File: src/rtl/gnr_cycle_ctrl.sv
// gnr_cycle_ctrl: sequences a bank of two-trajectory boolean-network nodes through Floyd
// cycle detection. Phase 1 steps tortoise and hare together until they meet on an even
// step count; phase 2 steps the hare alone until it returns to the tortoise, giving the
// attractor period. The result is held on a valid/ready port until accepted.
//
// Ports:
//   clk_i, rst_ni        clock, asynchronous active-low reset
//   start_i, seed_i      run request (sampled in idle only) and seed state
//   s0_vec_i, s1_vec_i   tortoise / hare state vectors read back from the nodes
//   reset_nos_o          node reload strobe (loads init_state_o, arms the tortoise)
//   init_state_o         per-node reload value, held until the next accepted start
//   start_s0_o           tortoise step strobe
//   start_s1_o           hare step strobe
//   busy_o               high whenever the controller is not idle
//   res_valid_o/_ready_i result handshake
//   meet_step_o          tortoise position at which both trajectories met
//   period_o             attractor length
//   timeout_o            run aborted by the step limit
module gnr_cycle_ctrl #(
  parameter int unsigned N_NODES   = 3,
  parameter int unsigned CNT_W     = 16,
  parameter int unsigned MAX_STEPS = 1024
) (
  input  logic               clk_i,
  input  logic               rst_ni,
  input  logic               start_i,
  input  logic [N_NODES-1:0] seed_i,
  input  logic [N_NODES-1:0] s0_vec_i,
  input  logic [N_NODES-1:0] s1_vec_i,
  output logic               reset_nos_o,
  output logic [N_NODES-1:0] init_state_o,
  output logic               start_s0_o,
  output logic               start_s1_o,
  output logic               busy_o,
  output logic               res_valid_o,
  input  logic               res_ready_i,
  output logic [CNT_W-1:0]   meet_step_o,
  output logic [CNT_W-1:0]   period_o,
  output logic               timeout_o
);

  typedef enum logic [2:0] {
    StIdle,
    StLoad,
    StP1Step,
    StP1Cmp,
    StP2Step,
    StP2Cmp,
    StDone
  } state_e;

  localparam logic [CNT_W-1:0] MaxCnt = CNT_W'(MAX_STEPS);
  localparam logic [CNT_W-1:0] One    = CNT_W'(1);

  state_e             state_q;
  logic [CNT_W-1:0]   k_q;
  logic [CNT_W-1:0]   lam_q;
  logic [N_NODES-1:0] init_q;
  logic [CNT_W-1:0]   meet_q;
  logic [CNT_W-1:0]   period_q;
  logic               timeout_q;
  logic               reset_nos_q;
  logic               start_s0_q;
  logic               start_s1_q;
  logic               busy_q;
  logic               res_valid_q;

  logic vec_eq;
  assign vec_eq = (s0_vec_i == s1_vec_i);

  // Strobes are registered and set on the transition into the state that owns them, so they
  // are high exactly during LOAD / the STEP states and low everywhere else.
  always_ff @(posedge clk_i or negedge rst_ni) begin
    if (!rst_ni) begin
      state_q     <= StIdle;
      k_q         <= '0;
      lam_q       <= '0;
      init_q      <= '0;
      meet_q      <= '0;
      period_q    <= '0;
      timeout_q   <= 1'b0;
      reset_nos_q <= 1'b0;
      start_s0_q  <= 1'b0;
      start_s1_q  <= 1'b0;
      busy_q      <= 1'b0;
      res_valid_q <= 1'b0;
    end else begin
      reset_nos_q <= 1'b0;
      start_s0_q  <= 1'b0;
      start_s1_q  <= 1'b0;
      unique case (state_q)
        StIdle: begin
          if (start_i) begin
            init_q      <= seed_i;
            k_q         <= '0;
            lam_q       <= '0;
            timeout_q   <= 1'b0;
            reset_nos_q <= 1'b1;
            busy_q      <= 1'b1;
            state_q     <= StLoad;
          end
        end
        StLoad: begin
          start_s0_q <= 1'b1;
          start_s1_q <= 1'b1;
          state_q    <= StP1Step;
        end
        StP1Step: begin
          k_q     <= k_q + One;
          state_q <= StP1Cmp;
        end
        StP1Cmp: begin
          // Odd k is skipped: the tortoise has moved as often as the hare after one step.
          if (!k_q[0] && vec_eq) begin
            meet_q     <= k_q >> 1;
            start_s1_q <= 1'b1;
            state_q    <= StP2Step;
          end else if (k_q == MaxCnt) begin
            timeout_q   <= 1'b1;
            meet_q      <= '0;
            period_q    <= '0;
            res_valid_q <= 1'b1;
            state_q     <= StDone;
          end else begin
            start_s0_q <= 1'b1;
            start_s1_q <= 1'b1;
            state_q    <= StP1Step;
          end
        end
        StP2Step: begin
          lam_q   <= lam_q + One;
          state_q <= StP2Cmp;
        end
        StP2Cmp: begin
          if (vec_eq) begin
            period_q    <= lam_q;
            res_valid_q <= 1'b1;
            state_q     <= StDone;
          end else if (lam_q == MaxCnt) begin
            timeout_q   <= 1'b1;
            period_q    <= '0;
            res_valid_q <= 1'b1;
            state_q     <= StDone;
          end else begin
            start_s1_q <= 1'b1;
            state_q    <= StP2Step;
          end
        end
        StDone: begin
          if (res_ready_i) begin
            res_valid_q <= 1'b0;
            busy_q      <= 1'b0;
            state_q     <= StIdle;
          end
        end
        default: begin
          state_q <= StIdle;
        end
      endcase
    end
  end

  assign reset_nos_o  = reset_nos_q;
  assign init_state_o = init_q;
  assign start_s0_o   = start_s0_q;
  assign start_s1_o   = start_s1_q;
  assign busy_o       = busy_q;
  assign res_valid_o  = res_valid_q;
  assign meet_step_o  = meet_q;
  assign period_o     = period_q;
  assign timeout_o    = timeout_q;

endmodule

File: config.mk
export PLATFORM = ihp-sg13g2
export DESIGN_NAME = gnr_cycle_ctrl
export DESIGN_NICKNAME = d
export VERILOG_FILES = /design/src/rtl/gnr_cycle_ctrl.sv
export SDC_FILE = /design/constraint.sdc
export NUM_CORES = 1
export LEC_CHECK = 0
export ABC_AREA = 1
export BUFFER_PORTS_ARGS = -buffer_cell sg13g2_buf_2
export CELL_PAD_IN_SITES_DETAIL_PLACEMENT = 0
export CELL_PAD_IN_SITES_GLOBAL_PLACEMENT = 1
export CORE_ASPECT_RATIO = 1.75
export CORE_UTILIZATION = 35
export CTS_CLUSTER_DIAMETER = 30
export CTS_CLUSTER_SIZE = 8
export DETAILED_ROUTE_END_ITERATION = 12
export GPL_TIMING_DRIVEN = 0
export PLACE_DENSITY_LB_ADDON = 0.05
export SYNTH_ARGS = -nofsm -noshare
export SYNTH_HDL_FRONTEND = slang
export SYNTH_SLANG_ARGS = --single-unit
File: constraint.sdc
create_clock -name clk_i -period 3.2 [get_ports clk_i]
set_input_delay 0.32 -clock clk_i [delete_from_list [all_inputs] [get_ports clk_i]]
set_output_delay 0.32 -clock clk_i [all_outputs]
set_load 0.05 [all_outputs]
==> results of run 1 <==
==> Yosys cell counts, types with 3 or more instances <==
library cell | count | area, sq um
sg13g2_nor3_1 | 9 | 81.65
sg13g2_nand2_1 | 75 | 544.3
sg13g2_mux2_1 | 3 | 54.43
sg13g2_nor2_1 | 23 | 166.9
sg13g2_nor4_1 | 6 | 65.32
sg13g2_inv_1 | 54 | 293.9
sg13g2_buf_1 | 9 | 65.32
sg13g2_xor2_1 | 3 | 43.55
sg13g2_nor3_2 | 4 | 65.32
sg13g2_nand4_1 | 7 | 76.20
sg13g2_o21ai_1 | 56 | 508.0
sg13g2_dfrbpq_1 | 75 | 3674
sg13g2_a21oi_1 | 16 | 145.2
sg13g2_nand2b_1 | 7 | 63.50
sg13g2_nand3_1 | 27 | 244.9
==> report_power, final <==
group          total (mW)  internal [mW]  switching [mW]
Sequential           1.79           1.67           0.121
Combinational       0.875          0.254           0.621
Clock                1.07          0.752           0.318
==> logic make-up (layout without fill, tap and decap cells) <==
logic type,Yosys count,after routing
AO/OA/AOI/OAI,76,76
XOR/XNOR,3,3
buffers and inverters,65,160
flip-flops,75,75
multiplexers,3,3
other,1,1
AND/OR/NAND/NOR,161,161
==> per-layer routing <==
layer / track usage / vias up
Metal1: - / 1519
Metal2: 0.1856 / 1321
Metal3: 0.08426 / 24
Metal4: 0 / 2
Metal5: 0 / -
==> through the flow <==
stage / hold WS [ns] / total power, mW / instance area [sq um] / std cells / utilization
finish: 0.1903 / 3.739 / 7599 / 479 / 0.4356
global route: 0.1765 / 3.915 / 7599 / 479 / 0.4356
CTS: 0.1747 / 3.776 / 7599 / 479 / 0.4356
detailed placement: 0.2800 / 2.697 / 6822 / 457 / 0.3911
global placement: 0.2774 / 2.674 / 6670 / 436 / 0.3824
floorplan: 0.2741 / 2.377 / 6198 / 384 / -
==> sequential cells by signal, summed over array words and instances (netlist names) <==
register and count:
reset_nos_o 1, busy_o 1, res_valid_o 1, k_q 16, meet_step_o 15, start_s1_o 1, start_s0_o 1, init_state_o 3
timeout_o 1, period_o 16, lam_q 16, state_q 3
==> worst paths after layout <==
check / endpoint / slack [ns] / depth (start not counted)
setup / recovery: period_o[7] / 1.45 / 11
min in group asynchronous: meet_step_o[0] / 0.55 / 3
max in group asynchronous: start_s0_o / 2.23 / 4
hold reg to reg: meet_step_o[3] / 0.28 / 2
setup reg to reg: period_o[7] / 1.45 / 11
hold / removal: busy_o / 0.19 / 2
==> layout make-up <==
type / instances / area, sq um / share of cell area
clock buffers: 17 / 749.3 / 0.09862
plain buffers: 9 / 65.32 / 0.008596
inverters: 56 / 312.1 / 0.04107
multi-input cells: 243 / 2139 / 0.2815
repair buffers: 73 / 624.2 / 0.08214
flip-flops and latches: 75 / 3674 / 0.4835
tie cells: 1 / 7.258 / 0.0009551
clock inverters: 5 / 27.22 / 0.003582
==> qor.tcl, run 1 <==
set qor(outcome) {complete, but fails checks}
set qor(failed_checks) {fanout limit}
set qor(dp_worst_setup_slack_ns) 1.276
set qor(cts-buffers-inserted) 17
set qor(synthesized_area_divided_by_synthesized_cell_count_sq_um) 16.14
set qor(cp_cell_sequence) {nor4_1 -> nand4_1 -> o21ai_1 -> nand2_1 -> inv_1 -> nand2b_1 -> buf_1 -> buf_1 -> buf_1 -> nand2_1 -> o21ai_1}
set qor(path_delay_family) {simple AND/OR/NAND/NOR gates}
set qor(syn-instance-count) 384
set qor(grt_overflow_total) 0
set qor(postCtsResizedCells) 0
set qor(die_height_um) 211.0
set qor(firstDrtPassIters) 4
set qor(unrepaired_setup_endpoints_after_global_routing) {no}
set qor(wl_per_cell_um) 27.23
set qor(antenna_cells_inserted) 0
set qor(synth.cell_area_sq_um) 6198
set qor(ys_warnings) 1
set qor(clock-skew-final_ns) 0.002625
set qor(power_per_cell_area_nw_per_um2) 492.0
set qor(largest_family_of_logic_cells_by_synthesized_area) {simple AND/OR/NAND/NOR gates}
set qor(initial_core_util) 0.3553
set qor(drv_fanout) 1
set qor(crit_path_max_incr_delay_ns) 0.24
set qor(maxSlewViolCount) 0
set qor(total_metal3_wirelength_after_detailed_routing_um) 4589
set qor(hold_viol) 0
set qor(worstSetupStartpointType) {flop}
set qor(simple_logic_cell_fraction_of_the_synthesized_area) 0.2158
set qor(final-setup-viol-count) 0
set qor(top_layer_used) {Metal5}
set qor(critical_path.n_buffers_inverters) 4
set qor(crit_start) {k_q[4]}
set qor(place.gp.congestion) 0.4553
set qor(route.detailed.drc) 0
set qor(clk_pin_slew_ns) 0.03
set qor(worst-path-max-fanout) 8
set qor(holdCritPathClass) {in -> reg}
set qor(synthesis.nets) 397
set qor(timing.max_slew.rel_slack) 0.8533
set qor(timing.critical_path.slowest_stage_cell) {sg13g2_nor4_1}
set qor(clock_tree.buffer_depth) 2
set qor(vias_in_the_first_global_route) 2961
set qor(design.die.area_sq_um) 28620
set qor(endpoint_kind) {flop}
set qor(ys_ff_latch) 75
set qor(final.setup.tns_ns) 0
set qor(avgViaCountPerCell) 5.983
set qor(postCtsHoldBufs) 0
set qor(placement_rows) 46
set qor(critical_path.most_common_cell) {sg13g2_buf_1}
set qor(synth-xor-area-share) 0.007026
set qor(worst_ir_drop_vdd_mv) 3.799
set qor(power.static_leakage_nw) 651.6
set qor(max_clock_freq_ghz) 0.5710
set qor(arrival_ns) 1.93
set qor(complex_gate_fraction_of_the_synthesized_area) 0.1136
set qor(synth_ff_type) {sg13g2_dfrbpq_1}
set qor(n_fill_cell) 1101
set qor(worstHoldStart) {res_ready_i}
set qor(drtIter0Drc) 111
set qor(antenna_found_initial) 0
set qor(area.growth.synth_to_final_pct) 22.60
set qor(grtUsageTotal) 0.06507
set qor(top_level_ports) 54
set qor(pin_count_of_the_biggest_net_entering_global_routing) 17
set qor(tap-cell-count) 0
set qor(worst-slew-pin-transition_ns) 0.3677
set qor(path_class) {reg -> reg}
set qor(data_required_time_at_the_worst_endpoint_ns) 3.38
set qor(cts_tree) {done}
set qor(clock_latency_ns) 0.30
set qor(wirelength_um) 13040
set qor(synth.mux.area_fraction) 0.008782
set qor(clkSinkCount) 75
set qor(finish.net_count) 489
set qor(clockRootBuffer) {sg13g2_buf_8}
set qor(post-route-min-period_ns) 1.751
set qor(ctsHtreeMaxLevel) 4
set qor(route.vias.total) 2866
set qor(core_region_area_sq_um) 17440
set qor(antenna_violating_nets_post_route) 0
set qor(cts_post_setup_buffers_inserted) 0
set qor(floorplan.die.width_um) 135.6
set qor(metal2Wirelength_um) 8362
set qor(finalCritPeriodShare) 0.5473
set qor(synth.yosys.seq_area_share) 0.5928
set qor(final_cell_mix) {75 x sg13g2_nand2_1, 75 x sg13g2_dfrbpq_1, 59 x sg13g2_inv_1, 56 x sg13g2_o21ai_1, 52 x sg13g2_buf_2}
set qor(post_route_cells_drive_above_1_share) 0.1587
set qor(r2r_start) {k_q[4]}
set qor(cap_viol_max_count) 0
set qor(dp_hpwl_um) 10250
set qor(grt_first_pass_wirelength_um) 20100
set qor(fin_ws_ns) 1.449
set qor(metal4RoutedLength_um) 88
set qor(netlist-cell-type-count) 22
set qor(io_port_bufs) 52
(Power assumes the default switching activity.)
==> run 2: changes to the inputs <==
==> constraint.sdc (replaced) <==
create_clock -name clk_i -period 1.5 [get_ports clk_i]
set_input_delay 0.15 -clock clk_i [delete_from_list [all_inputs] [get_ports clk_i]]
set_output_delay 0.15 -clock clk_i [all_outputs]
set_load 0.05 [all_outputs]
==> qor.tcl, run 2 (synthesis results as in run 1) <==
set qor(outcome) {complete, but fails checks}
set qor(failed_checks) {fanout limit}
set qor(clockRootBuffer) {sg13g2_buf_8}
set qor(place.gp.congestion) 0.4553
set qor(crit_path_max_incr_delay_ns) 0.20
set qor(grt_first_pass_wirelength_um) 20850
set qor(dpl_cell_area_sq_um) 6822
set qor(wl_per_cell_um) 26.57
set qor(vias_in_the_first_global_route) 3090
set qor(route.vias.total) 3015
set qor(antenna_cells_inserted) 0
set qor(worstSetupStartpointType) {flop}
set qor(finish.net_count) 526
set qor(grtUsageTotal) 0.06732
set qor(critical_path.n_buffers_inverters) 2
set qor(final_cell_mix) {66 x sg13g2_dfrbpq_1, 60 x sg13g2_nand2_1, 59 x sg13g2_buf_1, 57 x sg13g2_buf_2, 56 x sg13g2_o21ai_1}
set qor(endpoint_kind) {flop}
set qor(pin_count_of_the_biggest_net_entering_global_routing) 17
set qor(clock_latency_ns) 0.29
set qor(unrepaired_setup_endpoints_after_global_routing) {yes}
set qor(antenna_found_initial) 0
set qor(data_required_time_at_the_worst_endpoint_ns) 1.68
set qor(holdCritPathClass) {in -> reg}
set qor(number_of_cell_instances_on_the_worst_register_to_register_path) 12
set qor(final-setup-viol-count) 0
set qor(clk_pin_slew_ns) 0.03
set qor(timing.max_slew.rel_slack) 0.8521
set qor(hold_path_depth) 2
set qor(antenna_violating_nets_post_route) 0
set qor(worst-path-max-fanout) 4
set qor(postCtsHoldBufs) 0
set qor(path_class) {reg -> reg}
set qor(max_clock_freq_ghz) 0.6958
set qor(finalCritPeriodShare) 0.9581
set qor(initial_core_util) 0.3553
set qor(cap_viol_max_count) 0
set qor(hold_viol) 0
set qor(clkPwrFrac) 0.271
set qor(path_delay_family) {simple AND/OR/NAND/NOR gates}
set qor(firstDrtPassIters) 4
set qor(area.growth.synth_to_final_pct) 31.32
set qor(post-route-min-period_ns) 1.437
set qor(drv_fanout) 1
set qor(worst-slew-pin-transition_ns) 0.3709
set qor(design.die.area_sq_um) 28620
set qor(crit_start) {k_q[0]}
set qor(tap-cell-count) 0
set qor(io_port_bufs) 52
set qor(clkSinkCount) 75
set qor(p_sw_frac) 0.2862
set qor(power_report.internal_total_mw) 6.004
set qor(ctsHtreeMaxLevel) 4
set qor(drtIter0Drc) 104
set qor(placement_rows) 46
set qor(floorplan.die.width_um) 135.6
set qor(fin_area_sq_um) 8139
set qor(avgViaCountPerCell) 5.843
set qor(arrival_ns) 1.62
set qor(worstHoldStart) {res_ready_i}
set qor(dp_hpwl_um) 10250
set qor(route.detailed.drc) 0
set qor(final.setup.tns_ns) 0
set qor(maxSlewViolCount) 0
set qor(dp_worst_setup_slack_ns) -0.3112
set qor(cp_cell_sequence) {nand2_2 -> nor3_2 -> nand4_1 -> buf_2 -> nor3_2 -> nand3_1 -> nor3_2 -> buf_1 -> nand2_1 -> nand2_1 -> nand3_1 -> nand2_1}
set qor(fin_ws_ns) 0.06290
set qor(cts_tree) {done}
set qor(clock-skew-final_ns) 0.002549
set qor(core_region_area_sq_um) 17440
set qor(die_height_um) 211.0
set qor(worst_ir_drop_vdd_mv) 8.325
set qor(seqPwrFrac) 0.460
set qor(power_per_cell_area_nw_per_um2) 1034
set qor(worst-r2r-setup-slack_ns) 0.06
set qor(power_switching_mw) 2.408
set qor(post_route_cells_drive_above_1_share) 0.2461
set qor(grt_overflow_total) 0
set qor(final_util) 0.4666
set qor(combinational_share_of_power) 0.269
set qor(mostFrequentLayoutCell) {sg13g2_dfrbpq_1}
set qor(timing.critical_path.slowest_stage_cell) {sg13g2_dfrbpq_2}
set qor(worst_case_hold_path_end_point) {busy_o}
set qor(power.static_leakage_nw) 622.0
set qor(r2r_start) {k_q[0]}
set qor(top_level_ports) 54
set qor(wirelength_um) 13710
set qor(reg2reg_to) {k_q[14]}
set qor(cts-buffers-inserted) 17
set qor(clock_tree.buffer_depth) 2
==> run 2: per-stage QoR <==
step,std cells,power (mW),hold slack [ns]
floorplan,384,5.071,0.2340
global placement,436,5.705,0.2774
detailed placement,457,5.754,0.2800
CTS,508,8.191,0.004748
global route,516,8.788,0.006503
finish,516,8.413,0.02227
==> run 2: metal layers <==
metal,routed length (um),part of all wire,GRT usage,up-vias
Metal3,4696,0.34,0.08591,44
Metal1,-,-,-,1593
Metal5,14,0.0010,0,-
Metal2,8796,0.64,0.1922,1374
Metal4,203,0.015,0.001408,4
==> run 2: worst max-delay path by stage <==
stage                   to  slack [ns]  cells past startpoint
6_report           k_q[14]        0.06                     12
3_5_place_dp   period_o[7]       -0.31                     11
5_1_grt          timeout_o       -0.07                     11
4_1_cts          timeout_o       0.003                     12
3_3_place_gp   period_o[8]       -0.27                     10
2_1_floorplan      k_q[15]        0.13                     10
==> run 2: power groups by stage <==
stage / logic, mW / clock network [mW] / registers (mW)
after global placement: 1.85 / 0 / 3.86
after detailed placement: 1.90 / 0 / 3.85
after floorplan: 0.847 / 0 / 4.22
after CTS: 2.03 / 2.32 / 3.84
after global routing: 2.48 / 2.39 / 3.92
final: 2.26 / 2.28 / 3.87
==> run 2: area by class of cell <==
class                      count  area (sq um)
fill                        1093          9304
sequential                    75          3690
multi-input combinational    243          2283
timing repair buffer         110         939.9
clock buffer                  17         749.3
inverter                      56         323.0
buffer                         9         119.8
clock inverter                 5         27.22
tie                            1         7.258
==> run 2: timing repair <==
item | in CTS | in global routing
setup endpoints to repair | 34 | 38
setup buffers | 29 | 12
pin swaps | 15 | 18
gates resized for setup | 15 | 40
